The PDK used here is IHP SG13G2 with a modified .lib file: the timing, capacitance and power values were changed, while the .lef, .gds and wire RC files are unchanged. All results below are for the modified .lib, and differ from what the original PDK gives.

<file path="config.mk">
export PLATFORM = ihp-sg13g2
export DESIGN_NAME = conversor_bcd
export DESIGN_NICKNAME = d
export VERILOG_FILES = /design/src/rtl/conversor_bcd_pkg.sv /design/src/rtl/conversor_bcd_ajuste_digito.sv /design/src/rtl/conversor_bcd.sv
export SDC_FILE = /design/constraint.sdc
export NUM_CORES = 1
export LEC_CHECK = 0
export BUFFER_PORTS_ARGS = -buffer_cell sg13g2_buf_2
export CORE_UTILIZATION = 35
export CTS_BUF_LIST = sg13g2_buf_8
export CTS_CLUSTER_SIZE = 6
export DETAILED_ROUTE_END_ITERATION = 10
export GPL_TIMING_DRIVEN = 0
export HOLD_SLACK_MARGIN = 0.15
export LIB_FILES = /design/modified/sg13g2_stdcell_typ_1p20V_25C.lib
export PLACE_DENSITY = 0.63
export SYNTH_ARGS = -nofsm -noshare
export SYNTH_HDL_FRONTEND = slang
export SYNTH_SLANG_ARGS = --single-unit
</file>
<file path="constraint.sdc">
create_clock -name clock -period 1.2 [get_ports clock]
set_input_delay 0.06 -clock clock [delete_from_list [all_inputs] [get_ports clock]]
set_output_delay 0.06 -clock clock [all_outputs]
set_load 0.005 [all_outputs]
</file>
<file path="src/rtl/conversor_bcd_pkg.sv">
// Shared definitions for the binary-to-BCD converter.
//   estado_t        : controller states (OCIOSO, CONVERTE, CARREGA)
//   LARGURA_PADRAO  : default binary input width / iteration count
//   MAXIMO_PADRAO   : largest value representable in four BCD digits
//   APAGADO         : code loaded on overflow; the display decoder blanks it
package conversor_bcd_pkg;

  typedef enum logic [1:0] {
    OCIOSO   = 2'd0,
    CONVERTE = 2'd1,
    CARREGA  = 2'd2
  } estado_t;

  localparam int          LARGURA_PADRAO = 14;
  localparam int          MAXIMO_PADRAO  = 9999;
  localparam logic [15:0] APAGADO        = 16'hFFFF;

endpackage

</file>
<file path="src/rtl/conversor_bcd_ajuste_digito.sv">
// Double-dabble correction for one BCD nibble.
//   digito   : current scratch nibble
//   ajustado : digito + 3 when digito >= 5, otherwise digito unchanged
module ajuste_digito (
  input  logic [3:0] digito,
  output logic [3:0] ajustado
);

  assign ajustado = (digito >= 4'd5) ? (digito + 4'd3) : digito;

endmodule

</file>
<file path="src/rtl/conversor_bcd.sv">
// Sequential binary-to-BCD converter (double dabble, one bit per cycle).
//   clock       : single clock, rising edge
//   reset       : asynchronous, active-high
//   inicio      : start request, sampled in OCIOSO only
//   valor       : unsigned binary input, sampled with inicio
//   registrador : packed 4-digit BCD result (digit 0 in [3:0]), held between loads
//   ocupado     : high while the conversion steps run
//   pronto      : one-cycle pulse on the edge that loads registrador
//   erro        : overflow flag of the last load, APAGADO is loaded with it
module conversor_bcd
  import conversor_bcd_pkg::*;
#(
  parameter int LARGURA = LARGURA_PADRAO,
  parameter int MAXIMO  = MAXIMO_PADRAO
) (
  input  logic               clock,
  input  logic               reset,
  input  logic               inicio,
  input  logic [LARGURA-1:0] valor,
  output logic [15:0]        registrador,
  output logic               ocupado,
  output logic               pronto,
  output logic               erro
);

  localparam int          CW     = $clog2(LARGURA + 1);
  localparam logic [31:0] LIMITE = MAXIMO;

  estado_t            estado;
  logic [CW-1:0]      contador;
  logic [15:0]        rascunho;
  logic [15:0]        rascunhoAjustado;
  logic [LARGURA-1:0] deslocador;
  logic               excedeu;

  // Overflowed conversions run the full schedule but load the blank code.
  function automatic logic [15:0] saturaBcd(input logic [15:0] bcd, input logic estouro);
    return estouro ? APAGADO : bcd;
  endfunction

  for (genvar g = 0; g < 4; g++) begin : gDigito
    ajuste_digito uAjuste (
      .digito   (rascunho[4*g +: 4]),
      .ajustado (rascunhoAjustado[4*g +: 4])
    );
  end

  always_ff @(posedge clock or posedge reset) begin
    if (reset) begin
      estado      <= OCIOSO;
      contador    <= '0;
      rascunho    <= '0;
      deslocador  <= '0;
      excedeu     <= 1'b0;
      registrador <= 16'h0000;
      ocupado     <= 1'b0;
      pronto      <= 1'b0;
      erro        <= 1'b0;
    end else begin
      case (estado)
        OCIOSO: begin
          pronto  <= 1'b0;
          ocupado <= 1'b0;
          if (inicio) begin
            deslocador <= valor;
            rascunho   <= '0;
            contador   <= '0;
            excedeu    <= (32'(valor) > LIMITE);
            estado     <= CONVERTE;
          end
        end
        CONVERTE: begin
          ocupado    <= 1'b1;
          // {rascunho, deslocador} shifts left as one word after correction.
          rascunho   <= {rascunhoAjustado[14:0], deslocador[LARGURA-1]};
          deslocador <= deslocador << 1;
          contador   <= contador + 1'b1;
          if (contador == CW'(LARGURA - 1)) begin
            estado <= CARREGA;
          end
        end
        CARREGA: begin
          registrador <= saturaBcd(rascunho, excedeu);
          erro        <= excedeu;
          pronto      <= 1'b1;
          ocupado     <= 1'b0;
          estado      <= OCIOSO;
        end
        default: begin
          estado <= OCIOSO;
        end
      endcase
    end
  end

endmodule

</file>
<file path="ihp-sg13g2_excerpts/config.mk">
# Some lines of ihp-sg13g2/config.mk
# A value set with ?= is a default, which the design's own settings replace.
export DONT_USE_CELLS += \
sg13g2_lgcp_1 \
sg13g2_sighold \
sg13g2_slgcp_1 \
sg13g2_dfrbp_2
export CORE_MARGIN ?= 17.5
export PLACE_DENSITY ?= 0.65
export MIN_ROUTING_LAYER    ?= Metal2
export MAX_ROUTING_LAYER    ?= Metal5
</file>
<file path="ihp-sg13g2_excerpts/tech.lef">
# Some lines of ihp-sg13g2/lef/sg13g2_tech.lef
LAYER Metal2
  TYPE ROUTING ;
  DIRECTION VERTICAL ;
  PITCH 0.48 ;
  WIDTH 0.20 ;
END Metal2
LAYER Metal3
  TYPE ROUTING ;
  DIRECTION HORIZONTAL ;
  PITCH 0.42 ;
  WIDTH 0.20 ;
END Metal3
LAYER Metal4
  TYPE ROUTING ;
  DIRECTION VERTICAL ;
  PITCH 0.48 ;
  WIDTH 0.20 ;
END Metal4
LAYER Metal5
  TYPE ROUTING ;
  DIRECTION HORIZONTAL ;
  PITCH 0.42 ;
  WIDTH 0.20 ;
END Metal5
# Some lines of ihp-sg13g2/lef/sg13g2_stdcell.lef
SITE CoreSite
  CLASS CORE ;
  SIZE 0.48 BY 3.78 ;
END CoreSite
</file>
<file path="ihp-sg13g2_excerpts/setRC.tcl">
# Some lines of ihp-sg13g2/setRC.tcl
# kohm/um and pF/um, for estimates until the routed wires are extracted.
set_layer_rc -layer Metal2 -resistance 2.53519E-03 -capacitance 1.69121E-04
set_layer_rc -layer Metal3 -resistance 1.54329E-03 -capacitance 1.82832E-04
set_layer_rc -layer Metal4 -resistance 6.31424E-04 -capacitance 1.66454E-04
set_layer_rc -layer Metal5 -resistance 6.84051E-04 -capacitance 8.57431E-05
set_wire_rc -signal -resistance 2.07259E-03 -capacitance 1.73072E-04
set_wire_rc -clock -resistance 2.48603E-03 -capacitance 1.44812E-04
</file>
<file path="ihp-sg13g2_excerpts/modified/cells.lib">
/* modified .lib: these are not the original PDK's values */
/* Excerpt of the modified library that the flow read. Cells: for some kinds of gate, the type with
   the most instances after synthesis of run 1. Some cells of the worst setup path after synthesis
   of run 1 are included. Some of that path's arcs have their delay table, with only the index
   points near the path's slews and loads. Further tables are examples, with their first few index
   points only. Everything else is left out. */
/* /design/modified/sg13g2_stdcell_typ_1p20V_25C.lib (modified) */
library (sg13g2_stdcell_typ_1p20V_25C) {
  delay_model : table_lookup;
  capacitive_load_unit (1,pf);
  leakage_power_unit : "1pW";
  time_unit : "1ns";
  voltage_unit : "1V";
  input_threshold_pct_fall : 50;
  input_threshold_pct_rise : 50;
  nom_voltage : 1.2;
  output_threshold_pct_fall : 50;
  output_threshold_pct_rise : 50;
  slew_lower_threshold_pct_fall : 20;
  slew_lower_threshold_pct_rise : 20;
  slew_upper_threshold_pct_fall : 80;
  slew_upper_threshold_pct_rise : 80;
  power_lut_template (POWER_7x7ds1) {
    variable_1 : input_transition_time;
    variable_2 : total_output_net_capacitance;
  }
  lu_table_template (TIMING_DELAY_7x7ds1) {
    variable_1 : input_net_transition;
    variable_2 : total_output_net_capacitance;
  }
  power_lut_template (passive_POWER_7x1ds1) {
    variable_1 : input_transition_time;
  }
  cell (sg13g2_a21oi_1) {
    area : 9.072;
    cell_leakage_power : 195.756;
    pin (Y) {
      direction : "output";
      function : "!((A1*A2)+B1)";
      timing () {
        related_pin : "A1";
        timing_sense : negative_unate;
        timing_type : combinational;
        cell_rise (TIMING_DELAY_7x7ds1) {
          index_1 ("0.0186, 0.0966, 0.174");
          index_2 ("0.001, 0.0234, 0.039");
          values ( \
            "0.0440956, 0.167981, 0.252612", \
            "0.0682889, 0.198492, 0.283522", \
            "0.0815324, 0.224145, 0.310256" \
          );
        }
      }
      internal_power () {
        related_pin : "B1";
        rise_power (POWER_7x7ds1) {
          index_1 ("0.0186, 0.0966");
          index_2 ("0.001, 0.0234, 0.039");
          values ( \
            "0.00156539, 0.00187772, 0.00184891", \
            "0.0015239, 0.00170401, 0.00173753" \
          );
        }
      }
    }
    pin (A1) {
      direction : "input";
      capacitance : 0.00382768;
    }
    pin (A2) {
      direction : "input";
      capacitance : 0.00387285;
    }
    pin (B1) {
      direction : "input";
      capacitance : 0.00365543;
    }
  }
  cell (sg13g2_and2_1) {
    area : 9.072;
    cell_leakage_power : 214.672;
    pin (X) {
      direction : "output";
      function : "(A*B)";
      timing () {
        related_pin : "A";
        timing_sense : positive_unate;
        timing_type : combinational;
        cell_rise (TIMING_DELAY_7x7ds1) {
          index_1 ("0.0186, 0.0966");
          index_2 ("0.001, 0.0234, 0.039");
          values ( \
            "0.0656345, 0.133731, 0.176997", \
            "0.0975023, 0.166563, 0.209753" \
          );
        }
      }
    }
    pin (A) {
      direction : "input";
      capacitance : 0.00371214;
    }
    pin (B) {
      direction : "input";
      capacitance : 0.00370274;
    }
  }
  cell (sg13g2_buf_16) {
    area : 45.36;
    pin (X) {
      direction : "output";
      function : "A";
      timing () {
        related_pin : "A";
        timing_sense : positive_unate;
        timing_type : combinational;
        cell_rise (TIMING_DELAY_7x7ds1) {
          index_1 ("0.0186, 0.0966");
          index_2 ("0.001, 0.3744");
          values ( \
            "0.0688426, 0.159829", \
            "0.11514, 0.207594" \
          );
        }
      }
    }
    pin (A) {
      direction : "input";
      capacitance : 0.0179024;
    }
  }
  cell (sg13g2_buf_8) {
    area : 23.5872;
    cell_leakage_power : 858.936;
    pin (X) {
      direction : "output";
      function : "A";
      timing () {
        related_pin : "A";
        timing_sense : positive_unate;
        timing_type : combinational;
        cell_rise (TIMING_DELAY_7x7ds1) {
          index_1 ("0.0186, 0.0966");
          index_2 ("0.001, 0.1872");
          values ( \
            "0.0687206, 0.158315", \
            "0.115225, 0.206265" \
          );
        }
      }
    }
    pin (A) {
      direction : "input";
      capacitance : 0.00899407;
    }
  }
  cell (sg13g2_dfrbpq_1) {
    area : 48.9888;
    cell_leakage_power : 1092.5;
    pin (Q) {
      direction : "output";
      function : "IQ";
      timing () {
        related_pin : "CLK";
        timing_sense : non_unate;
        timing_type : rising_edge;
        cell_rise (TIMING_DELAY_7x7ds1) {
          index_1 ("0.0186, 0.0966");
          index_2 ("0.001, 0.0234");
          values ( \
            "0.159438, 0.225987", \
            "0.197761, 0.264896" \
          );
        }
      }
    }
    pin (CLK) {
      direction : "input";
      capacitance : 0.00279738;
      internal_power () {
        rise_power (passive_POWER_7x1ds1) {
          index_1 ("0.0186, 0.0966");
          values ( \
            "0.00905838, 0.00874161" \
          );
        }
      }
    }
    pin (D) {
      direction : "input";
      capacitance : 0.00143382;
    }
    pin (RESET_B) {
      direction : "input";
      capacitance : 0.00513753;
    }
    ff (IQ,IQN) {
      clear : "RESET_B'";
      clocked_on : "CLK";
      next_state : "D";
    }
  }
  cell (sg13g2_inv_1) {
    area : 5.4432;
    cell_leakage_power : 148.058;
    pin (Y) {
      direction : "output";
      function : "!(A)";
      timing () {
        related_pin : "A";
        timing_sense : negative_unate;
        timing_type : combinational;
        cell_rise (TIMING_DELAY_7x7ds1) {
          index_1 ("0.0186, 0.0966, 0.174");
          index_2 ("0.001, 0.0234");
          values ( \
            "0.0180969, 0.0747093", \
            "0.0350534, 0.112094", \
            "0.0435242, 0.141706" \
          );
        }
      }
    }
    pin (A) {
      direction : "input";
      capacitance : 0.00346961;
    }
  }
  cell (sg13g2_mux2_1) {
    area : 18.144;
    cell_leakage_power : 278.363;
    pin (X) {
      direction : "output";
      function : "(!S*A0)+(S*A1)";
      timing () {
        related_pin : "A0";
        timing_sense : positive_unate;
        timing_type : combinational;
        cell_rise (TIMING_DELAY_7x7ds1) {
          index_1 ("0.0186, 0.0966, 0.174");
          index_2 ("0.001, 0.0234, 0.039");
          values ( \
            "0.080873, 0.153164, 0.198604", \
            "0.117227, 0.189858, 0.235397", \
            "0.141965, 0.215511, 0.261196" \
          );
        }
      }
    }
    pin (A0) {
      direction : "input";
      capacitance : 0.00389277;
    }
    pin (A1) {
      direction : "input";
      capacitance : 0.00403845;
    }
    pin (S) {
      direction : "input";
      capacitance : 0.00707043;
    }
  }
  cell (sg13g2_nand2_1) {
    area : 7.2576;
    cell_leakage_power : 116.181;
    pin (Y) {
      direction : "output";
      function : "!(A*B)";
    }
    pin (A) {
      direction : "input";
      capacitance : 0.00409802;
    }
    pin (B) {
      direction : "input";
      capacitance : 0.00422893;
    }
  }
  cell (sg13g2_nand4_1) {
    area : 10.8864;
    pin (Y) {
      direction : "output";
      function : "!(A*B*C*D)";
      timing () {
        related_pin : "D";
        timing_sense : negative_unate;
        timing_type : combinational;
        cell_fall (TIMING_DELAY_7x7ds1) {
          index_1 ("0.0186, 0.0966, 0.174");
          index_2 ("0.001, 0.0234, 0.039");
          values ( \
            "0.0638764, 0.200885, 0.295248", \
            "0.0837714, 0.223288, 0.317929", \
            "0.097405, 0.241346, 0.336401" \
          );
        }
      }
    }
    pin (A) {
      direction : "input";
      capacitance : 0.00407686;
    }
    pin (B) {
      direction : "input";
      capacitance : 0.00427468;
    }
    pin (C) {
      direction : "input";
      capacitance : 0.00430128;
    }
    pin (D) {
      direction : "input";
      capacitance : 0.00425906;
    }
  }
  cell (sg13g2_nor2b_2) {
    area : 12.7008;
    pin (Y) {
      direction : "output";
      function : "!(A+!B_N)";
      timing () {
        related_pin : "B_N";
        timing_sense : positive_unate;
        timing_type : combinational;
        cell_rise (TIMING_DELAY_7x7ds1) {
          index_1 ("0.0186, 0.0966");
          index_2 ("0.001, 0.0468");
          values ( \
            "0.0879842, 0.23966", \
            "0.130574, 0.282382" \
          );
        }
      }
    }
    pin (A) {
      direction : "input";
      capacitance : 0.00555822;
    }
    pin (B_N) {
      direction : "input";
      capacitance : 0.00262686;
    }
  }
  cell (sg13g2_nor3_1) {
    area : 9.072;
    cell_leakage_power : 202.529;
    pin (Y) {
      direction : "output";
      function : "!(A+B+C)";
    }
    pin (A) {
      direction : "input";
      capacitance : 0.00295076;
    }
    pin (B) {
      direction : "input";
      capacitance : 0.00296181;
    }
    pin (C) {
      direction : "input";
      capacitance : 0.00284078;
    }
  }
  cell (sg13g2_o21ai_1) {
    area : 9.072;
    cell_leakage_power : 150.702;
    pin (Y) {
      direction : "output";
      function : "!((A1+A2)*B1)";
      timing () {
        related_pin : "A2";
        timing_sense : negative_unate;
        timing_type : combinational;
        cell_rise (TIMING_DELAY_7x7ds1) {
          index_1 ("0.0966, 0.174, 0.3294");
          index_2 ("0.001, 0.0234, 0.039");
          values ( \
            "0.0861395, 0.246952, 0.352522", \
            "0.106371, 0.281059, 0.387058", \
            "0.135559, 0.344462, 0.456707" \
          );
        }
      }
      internal_power () {
        related_pin : "B1";
        rise_power (POWER_7x7ds1) {
          index_1 ("0.0186, 0.0966");
          index_2 ("0.001, 0.0234");
          values ( \
            "0.00162257, 0.00211461", \
            "0.00147563, 0.00188848" \
          );
        }
      }
    }
    pin (A1) {
      direction : "input";
      capacitance : 0.00428187;
    }
    pin (A2) {
      direction : "input";
      capacitance : 0.00424256;
    }
    pin (B1) {
      direction : "input";
      capacitance : 0.00407623;
    }
  }
  cell (sg13g2_or2_1) {
    area : 9.072;
    cell_leakage_power : 257.365;
    pin (X) {
      direction : "output";
      function : "(A+B)";
      timing () {
        related_pin : "A";
        timing_sense : positive_unate;
        timing_type : combinational;
        cell_rise (TIMING_DELAY_7x7ds1) {
          index_1 ("0.0186, 0.0966, 0.174");
          index_2 ("0.001, 0.0234, 0.039");
          values ( \
            "0.049039, 0.106437, 0.144223", \
            "0.0813714, 0.139224, 0.177057", \
            "0.102222, 0.160832, 0.198629" \
          );
        }
      }
    }
    pin (A) {
      direction : "input";
      capacitance : 0.00254281;
    }
    pin (B) {
      direction : "input";
      capacitance : 0.00236603;
    }
  }
  cell (sg13g2_xnor2_1) {
    area : 14.5152;
    cell_leakage_power : 399.272;
    pin (Y) {
      direction : "output";
      function : "!(A^B)";
      timing () {
        related_pin : "A";
        timing_sense : non_unate;
        timing_type : combinational;
        cell_rise (TIMING_DELAY_7x7ds1) {
          index_1 ("0.0186, 0.0966, 0.174");
          index_2 ("0.001, 0.0234, 0.039");
          values ( \
            "0.0663632, 0.227426, 0.337143", \
            "0.0999641, 0.266671, 0.376832", \
            "0.120838, 0.300568, 0.41168" \
          );
        }
      }
    }
    pin (A) {
      direction : "input";
      capacitance : 0.00775807;
    }
    pin (B) {
      direction : "input";
      capacitance : 0.00702187;
    }
  }
}
</file>
The following results are with the modified .lib, not the original.
# The excerpt's cells in the synthesized netlist of run 1
# synth_cells_by_type
cell	n	total_area_um2
dfrbpq_1	56	2743.4
o21ai_1	32	290.3
inv_1	30	163.3
a21oi_1	29	263.1
nor3_1	27	244.9
nand2_1	20	145.2
mux2_1	11	199.6
and2_1	9	81.6
buf_8	6	141.5
xnor2_1	4	58.1
nand4_1	2	21.8
buf_16	1	45.4
nor2b_2	1	12.7
or2_1	1	9.1
types not in the excerpt (13)	54	507.8
total	283	4927.6

# Worst setup path after synthesis of run 1, arc by arc
# Ideal clock, no wire load.
# synth_launch
path_kind	flip-flop to flip-flop
launch_clock_arrival_ns	0.0000
# synth_arcs
cell	pins	edges	in_slew_ns	load_cap_pF	arc_delay_ns	t_out_ns
dfrbpq_1	CLK to Q	rise to rise	0.0000	0.0091	0.1744	0.1744
buf_8	A to X	rise to rise	0.0494	0.0326	0.1024	0.2768
nor2b_2	B_N to Y	rise to rise	0.0381	0.0091	0.1256	0.4024
buf_8	A to X	rise to rise	0.0652	0.0484	0.1196	0.5220
buf_16	A to X	rise to rise	0.0481	0.0420	0.0964	0.6184
nand4_1	D to Y	rise to fall	0.0316	0.0081	0.1106	0.7291
o21ai_1	A2 to Y	fall to rise	0.1017	0.0014	0.0905	0.8196
# synth_path_end
t_arrival_ns	0.8196
required_ns	1.0678
slack_ns	0.2482

The following results are with the modified .lib, not the original.
==> impl_metrics.toml, run 1 <==
[clock_tree]
h-tree-depth = 3
numClockSinks = 56
cts_tree = "done"
cts_buffer_depth = 2
clkTransAtPathRegs_ps = 40
insertion_delay_ps = 230
cts_root_buf = "buf_8"
cts_buffers = 9

[floorplan]
rows = 31
tap_cells = 0
pin_count = 36
die_area_um2 = 23600
start_util_pct = 35.6
die_h_um = 154
core-area_um2 = 13800
die_x_um = 154

[global_routing]
grt_usage_pct = 5.32
grt_overflow = 0
grt_max_degree = 9
grt_pass1_wl_um = 14300
antenna_found_initial = 0
first_global_vias = 2340

[synth]
syn_inst = 283
synthFlopType = "dfrbpq_1"
synth_warnings = 1
synth_top_area_share_pct = 55.7
synth-seq-area-share_pct = 55.7
syn_area_um2 = 4930
yosysUniqueCellTypes = 27
yosysTopAreaCell = "dfrbpq_1"
post-synth-top-count-cell = "dfrbpq_1"
synth_nets = 300
avgSynthCellArea_um2 = 17.4
synth_common_cells = "dfrbpq_1 (56), o21ai_1 (32), inv_1 (30)"
synthTopCellsByArea = "dfrbpq_1 (56%), o21ai_1 (5.9%), a21oi_1 (5.3%)"
synth-seq-cells = 56

[route]
antenna_left = 0
totalWireLength_um = 8960
drc = 0
drt_iter0_drc = 115
dr.pass1.iters = 4
wire_per_inst_um = 24.5
vias_per_cell = 5.91
vias = 2162

[placement]
gp_congestion = 0.498
numPortBuffers = 35
dpl-instance-area_um2 = 5430
dpl.hpwl_um = 6800

[worst_hold_path]
hp-start = "inicio"
hp-class = "in2reg"
hold_path_depth = 4

[sta]
fmax_mhz = 869
maxSlewViolCount = 0
final.setup.tns_ps = 0
post-route-period-util_pct = 95.9
slew_headroom_pct = 80.8
finalSetupViolCount = 0
period_minus_slack_ps = 1150
drv_fanout = 0
hold_viol_final = 0
grt_setup_unrepaired = "yes"
worstMarginPinSlew_ps = 482
hold_slack_ps = 167
fin_skew_ps = 3.36

[job]
maxCapViolations = 0

[critical_path]
cp.required_ps = 1310
end_kind = "flip-flop"
reg2regPathDepth = 9
worstPathArrival_ps = 1260
critPathKind = "reg2reg"
r2r-start = "estado[1]"
cp-start-kind = "flip-flop"
startpoint = "estado[1]"
crit_fanout = 8

[finish]
fill_cells = 818
drive_above_1_share_pct = 20.8
postLayoutCoreUtil_pct = 43.9
antennaDiodeCount = 0
final_area_um2 = 6070
syn2layout_area_growth_pct = 23.3
final_nets = 385

[power_and_ir_drop]
p_sw_w = 0.00178
p_per_area_nw_per_um2 = 1010
p_leak_nw = 1160
peakVddDrop_uv = 9530
p_int_w = 0.00435
clkPwrFrac_pct = 16.3
seq_power_share_pct = 53.4
comb_power_share_pct = 30.4
p_sw_share_pct = 29.1

[outcome]
status = "finished clean"
## routing by layer
layer | global-route usage, % | routed length (µm) | vias to the layer above
Metal1 | - | - | 1163
Metal4 | 0 | 123 | 0
Metal2 | 12.3 | 4660 | 970
Metal3 | 9.28 | 4180 | 29
Metal5 | 0 | 0 | -
## power by group through the flow
stage | combinational [W] | sequential, W | clock (W)
after global placement | 0.00152 | 0.00325 | 0
after floorplan | 0.00117 | 0.00318 | 0
after CTS | 0.00187 | 0.00325 | 0.00102
after global routing | 0.00206 | 0.00335 | 0.00109
after detailed placement | 0.00164 | 0.00328 | 0
final | 0.00186 | 0.00327 | 0.000997
## worst paths after layout
check	end	slack [ps]
setup / recovery	deslocador[13]	50
hold / removal	contador[0]	170
setup reg to reg	deslocador[13]	50
hold reg to reg	pronto	280
max in group asynchronous	registrador[10]	400
min in group asynchronous	rascunho[5]	330
## critical path, stage by stage, from the launching register on
cell and delay (ps):
dfrbpq_1 190, buf_8 90, buf_8 100, nand2b_2 90
buf_8 100, buf_8 110, buf_8 110, buf_8 110
a21oi_2 70, o21ai_1 60
## cells in the final DEF, fill, tap and decap left out, types with 2 or more instances in the layout
cell type,count
a21o_1,3
a21oi_1,28
a22oi_1,7
and2_1,9
buf_1,18
buf_16,3
buf_2,39
buf_4,6
buf_8,22
dfrbpq_1,55
dlygate4sd3_1,12
inv_1,30
mux2_1,11
nand2_1,20
nand2b_2,2
nand3_1,6
nand4_1,2
nor2_1,18
nor2b_1,3
nor3_1,27
o21ai_1,32
xnor2_1,4
## state kept, by name, indices dropped and copies added (netlist names)
signal       count
pronto           1
excedeu          1
estado           2
ocupado          1
registrador     16
deslocador      14
contador         4
erro             1
rascunho        16
## through the flow
stage,setup WS [ps],power (W),std cells
4_1_cts,-5.94,0.00615,365
3_5_place_dp,-767,0.00492,343
6_report,49.4,0.00613,366
5_1_grt,-13.2,0.00650,366
2_1_floorplan,55.6,0.00435,283
3_3_place_gp,-391,0.00478,318
## final cells by class
class,count,area (µm²),share of cell area [%]
Clock buffer,9,212,3.49
Multi-Input combinational cell,180,1740,28.7
Buffer,14,247,4.06
Inverter,30,163,2.69
Timing Repair Buffer,77,963,15.9
Sequential cell,56,2750,45.2
## kinds of logic (layout without fill, tap and decap cells)
kind of cell / count (synthesis) / after routing / synth area share, %
compound gates: 71 / 71 / 13.5
xor+xnor: 4 / 4 / 1.18
buf+inv: 47 / 130 / 9.24
simple gates: 94 / 94 / 16.3
mux: 11 / 11 / 4.05
flops: 56 / 56 / 55.7
## repair_timing
item,in CTS,in global routing
hold buffers,12,0
gates resized for setup,37,5
setup buffers,2,3
pin swaps,2,1
hold endpoints to repair,13,0
setup endpoints to repair,52,30
Note: power is estimated with default switching activity, not from simulation.
==> run 2: changes to the inputs <==
- CORE_UTILIZATION: 35 -> 45
- PLACE_DENSITY: 0.63 -> 0.76
- RECOVER_POWER: default -> 100
The following results are with the modified .lib, not the original.
==> run 2 against run 1 <==
Sequential power barely moved. Non-clock buffer count fell by 2. Wire length fell by 2.2%. Flip-flop and latch count did not move. Highest routed layer unchanged. Critical path type unchanged.
==> impl_metrics.toml, run 2 (synthesis gave the netlist of run 1 again) <==
[sta]
hold_viol_final = 0
drv_fanout = 0
period_minus_slack_ps = 1150
finalSetupViolCount = 0
worstMarginPinSlew_ps = 458
grt_setup_unrepaired = "no"
hold_slack_ps = 164
fmax_mhz = 868
fin_skew_ps = 2.73
fin_ws_ps = 48.3
slew_headroom_pct = 81.7
maxSlewViolCount = 0
post-route-period-util_pct = 96.0

[critical_path]
reg2regPathDepth = 9
r2r-start = "estado[1]"
reg2reg_setup_slack_ps = 50
r2r-end = "deslocador[13]"
critPathKind = "reg2reg"
startpoint = "estado[1]"
crit_fanout = 8
cp-start-kind = "flip-flop"
path_cells = "buf_8 > buf_8 > nor2b_2 > buf_8 > buf_16 > buf_16 > and2_1 > a21oi_2 > o21ai_1"
worstPathArrival_ps = 1250
end_kind = "flip-flop"
cp.required_ps = 1300
max_stage_delay_ps = 190
cpMostUsedCell = "buf_8"
cp_slowest_cell = "dfrbpq_2"

[finish]
fill_cells = 579
multi_input_area_um2 = 1740
final_nets = 383
layout.cells.most_common = "dfrbpq_1"
final_cell_mix = "dfrbpq_1 (54), buf_1 (37), o21ai_1 (32), inv_1 (30), a21oi_1 (28)"
antennaDiodeCount = 0
reg_top3 = "rascunho: 16 flops, registrador: 16 flops, deslocador: 14 flops"
postLayoutCoreUtil_pct = 57.0
syn2layout_area_growth_pct = 23.0
seq_area_um2 = 2750
drive_above_1_share_pct = 15.1

[floorplan]
core-area_um2 = 10600
start_util_pct = 46.4
rows = 27
die_area_um2 = 19500
pin_count = 36
tap_cells = 0
die_x_um = 140
die_h_um = 140

[placement]
gp_congestion = 0.496
numPortBuffers = 35
dpl.hpwl_um = 6400
dp_slack_ps = -769

[route]
antenna_left = 0
dr.pass1.iters = 4
totalWireLength_um = 8760
vias = 2207
wire_per_inst_um = 24.1
drt_iter0_drc = 117
drc = 0
vias_per_cell = 6.06

[global_routing]
grt_usage_pct = 6.44
grt_max_degree = 9
grt_pass1_wl_um = 14200
antenna_found_initial = 0
grt_overflow = 0
first_global_vias = 2312

[outcome]
status = "finished clean"

[clock_tree]
insertion_delay_ps = 230
h-tree-depth = 3
cts_buffers = 9
cts_buffer_depth = 2
clkTransAtPathRegs_ps = 40
cts_root_buf = "buf_8"
cts_tree = "done"
numClockSinks = 56

[power_and_ir_drop]
total_power_w = 0.00612
p_per_area_nw_per_um2 = 1010
p_leak_nw = 695
peakVddDrop_uv = 11400

[worst_hold_path]
hold_path_depth = 4
hp-start = "inicio"
hold_end = "contador[0]"
hp-class = "in2reg"

[job]
maxCapViolations = 0
-- run 2: changes by cell type in the layout (fill, tap and decap cells not counted) --
| cell | delta |
|---|---|
| dfrbpq_1 | -1 |
| buf_16 | +2 |
| dfrbpq_2 | +1 |
| buf_2 | -21 |
| buf_8 | -3 |
| dlygate4sd3_1 | +1 |
| buf_1 | +19 |
-- run 2: how the worst max path moves through the flow --
| stage | end | slack [ps] | cells past startpoint |
|---|---|---|---|
| after floorplan | contador[0] | 60 | 1 |
| after global placement | registrador[2] | -350 | 2 |
| after detailed placement | deslocador[13] | -770 | 10 |
| after CTS | deslocador[13] | -20 | 9 |
| after global routing | deslocador[13] | 5 | 9 |
| final | deslocador[13] | 50 | 9 |
-- run 2: layout make-up --
class / instances / area share (%)
repair buffers: 74 / 15.5
flip-flops and latches: 56 / 45.3
inverters: 30 / 2.69
plain buffers: 15 / 4.16
multi-input cells: 180 / 28.8
clock buffers: 9 / 3.50
-- run 2: critical path: cells and delay by family (launching register included) --
kind                   cells  cell delay [ps]
and+or+nand+nor            2              210
buffers and inverters      5              500
DFF                        1              190
AOI/OAI and AO/OA          2              120
-- run 2: what timing repair did --
action / 4_1_cts / 5_1_grt
cloned: 0 / 0
hold buffers: 12 / 1
setup buffers: 1 / 1
setup endpoints to repair: 52 / 36
pin swaps: 1 / 1
resized for setup: 31 / 12
endpoints found under the hold margin: 14 / 2
-- run 2: metrics by stage --
stage	instance area [µm²]	setup TNS, ps	instances
floorplan	4930	0	283
global placement	5250	-18840	318
detailed placement	5420	-16680	342
CTS	5970	-32.7	363
global route	6060	0	364
finish	6060	0	364
-- run 2: where the power goes --
group	internal [W]	switching [W]
Sequential	0.00284	0.000405
Combinational	0.000934	0.000941
Clock	0.000561	0.000436
-- run 2: layer usage --
metal,global-route usage (%),wire (µm),vias up
Metal5,0,0,-
Metal4,0,303,0
Metal3,10.7,4020,62
Metal2,15.6,4440,976
Metal1,-,-,1169
==> run 3: changes to the inputs <==
- PLACE_DENSITY: 0.76 -> 0.73
- clock period: 1.2 -> 1.1 ns (I/O delays scaled with it)
The following results are with the modified .lib, not the original.
==> run 3 against run 2 <==
Critical path depth shrank 2. Register-to-register slack lost 20 ps. Maximum frequency grew 7.5%. Wire length shrank 0.25%. Sequential power grew 9.5%. Hold slack lost 0.56 ps. Power grew 10%. Global-route usage is essentially flat. Clock-buffer cell count is the same. Die area is the same. Flip-flop and latch count is the same. Critical path type unchanged. Critical endpoint is now rascunho[11]. Largest power group unchanged.
==> impl_metrics.toml, run 3 (synthesis gave the netlist of run 1 again) <==
[sta]
grt_setup_unrepaired = "yes"
hold_slack_ps = 163
slew_headroom_pct = 81.5
post-route-period-util_pct = 97.4
drv_fanout = 0
fin_skew_ps = 3.99
worstMarginPinSlew_ps = 464
period_minus_slack_ps = 1070
maxSlewViolCount = 0
fmax_mhz = 934
hold_viol_final = 0
finalSetupViolCount = 0

[finish]
antennaDiodeCount = 0
final_cell_mix = "dfrbpq_1 (54), buf_2 (42), o21ai_1 (32), inv_1 (30), a21oi_1 (28)"
syn2layout_area_growth_pct = 24.2
layout.cells.most_common = "dfrbpq_1"
reg_top3 = "rascunho: 16 flops, registrador: 16 flops, deslocador: 14 flops"
drive_above_1_share_pct = 21.1
final_nets = 389
final_area_um2 = 6120

[critical_path]
worstPathArrival_ps = 1180
startpoint = "estado[0]"
end_kind = "flip-flop"
cp.required_ps = 1210
r2r-start = "estado[0]"
crit_path_end = "rascunho[11]"
reg2regPathDepth = 7
cp-start-kind = "flip-flop"
critPathKind = "reg2reg"
reg2reg_setup_slack_ps = 30
crit_fanout = 8
r2r-end = "rascunho[11]"

[route]
drc = 0
drt_iter0_drc = 69
wire_per_inst_um = 23.6
antenna_left = 0
wl_metal3_um = 3890
vias_per_cell = 5.89
dr_wl_metal4_um = 239
dr.pass1.iters = 4
wl_metal2_um = 4610
totalWireLength_um = 8740
vias = 2180

[global_routing]
grt_pass1_wl_um = 14200
first_global_vias = 2318
grt_overflow = 0
grt_usage_pct = 6.46
antenna_found_initial = 0
grt_max_degree = 9

[floorplan]
pin_count = 36
die_h_um = 140
tap_cells = 0
core-area_um2 = 10600
rows = 27
start_util_pct = 46.4
die_area_um2 = 19500
die_x_um = 140

[placement]
dpl-instance-area_um2 = 5420
numPortBuffers = 35
gp_congestion = 0.493
dpl.hpwl_um = 6420

[outcome]
status = "finished clean"

[worst_hold_path]
hp-start = "inicio"
hp-class = "in2reg"

[clock_tree]
cts_buffers = 9
clkTransAtPathRegs_ps = 40
insertion_delay_ps = 220
cts_tree = "done"
h-tree-depth = 3
numClockSinks = 56
cts_buffer_depth = 2
cts_root_buf = "buf_8"

[power_and_ir_drop]
p_sw_share_pct = 29.0
seq_power_share_pct = 52.8
p_int_w = 0.00479
total_power_w = 0.00674
p_leak_nw = 694
p_per_area_nw_per_um2 = 1100
clkPwrFrac_pct = 15.9
p_sw_w = 0.00195
comb_power_share_pct = 31.4
peakVddDrop_uv = 9040

[job]
maxCapViolations = 0
[run 3: cell count changes in the layout (fill, tap and decap cells not counted), sizes merged]
cell and delta:
dlygate4sd3 -1, buf +7
[run 3: cell type report]
cell class	count	area, µm²
timing repair buffer	82	1010
multi-input combinational	180	1750
inverter	30	163
fill	564	4510
sequential	56	2750
clock buffer	9	212
buffer	13	238
[run 3: worst min path at each step]
| stage | endpoint | slack, ps | cells after the start |
|---|---|---|---|
| after floorplan | excedeu | 150 | 2 |
| after global placement | excedeu | 250 | 3 |
| after detailed placement | excedeu | 250 | 3 |
| after CTS | deslocador[4] | 150 | 3 |
| after global routing | deslocador[4] | 160 | 3 |
| final | excedeu | 160 | 5 |
[run 3: metal layers]
metal / share of wire (%) / global-route usage, %
Metal2: 53 / 15.1
Metal3: 45 / 10.7
Metal4: 2.7 / 0.551
Metal5: 0 / 0
[run 3: what timing repair did]
item,CTS,global route
pin swaps,2,3
setup buffers,9,5
setup endpoints to repair,52,34
hold endpoints to repair,13,0
resized for setup,42,9
hold buffers,12,0
[run 3: power by group through the flow]
stage          Combinational [W]  Clock, W  Sequential (W)
2_1_floorplan            0.00128         0         0.00347
3_3_place_gp             0.00165         0         0.00354
3_5_place_dp             0.00179         0         0.00356
4_1_cts                  0.00214   0.00109         0.00355
5_1_grt                  0.00234   0.00117         0.00364
6_report                 0.00211   0.00107         0.00356
[run 3: critical path, stage by stage, from the launching register on]
cell and delay (ps):
dfrbpq_2 230, buf_2 130, nand2b_2 60, buf_8 110, buf_1 100, nor3_1 160, o21ai_1 120, nand2_1 50
[run 3: per-stage QoR]
| step | TNS, ps | cells | utilization [%] | setup slack, ps |
|---|---|---|---|---|
| 2_1_floorplan | 0 | 283 | - | 148 |
| 3_3_place_gp | 0 | 318 | 49.4 | 78.2 |
| 3_5_place_dp | -23150 | 342 | 51.0 | -897 |
| 4_1_cts | -9.25 | 368 | 57.8 | -9.25 |
| 5_1_grt | -30.4 | 370 | 57.6 | -22.1 |
| 6_report | 0 | 370 | 57.6 | 28.9 |
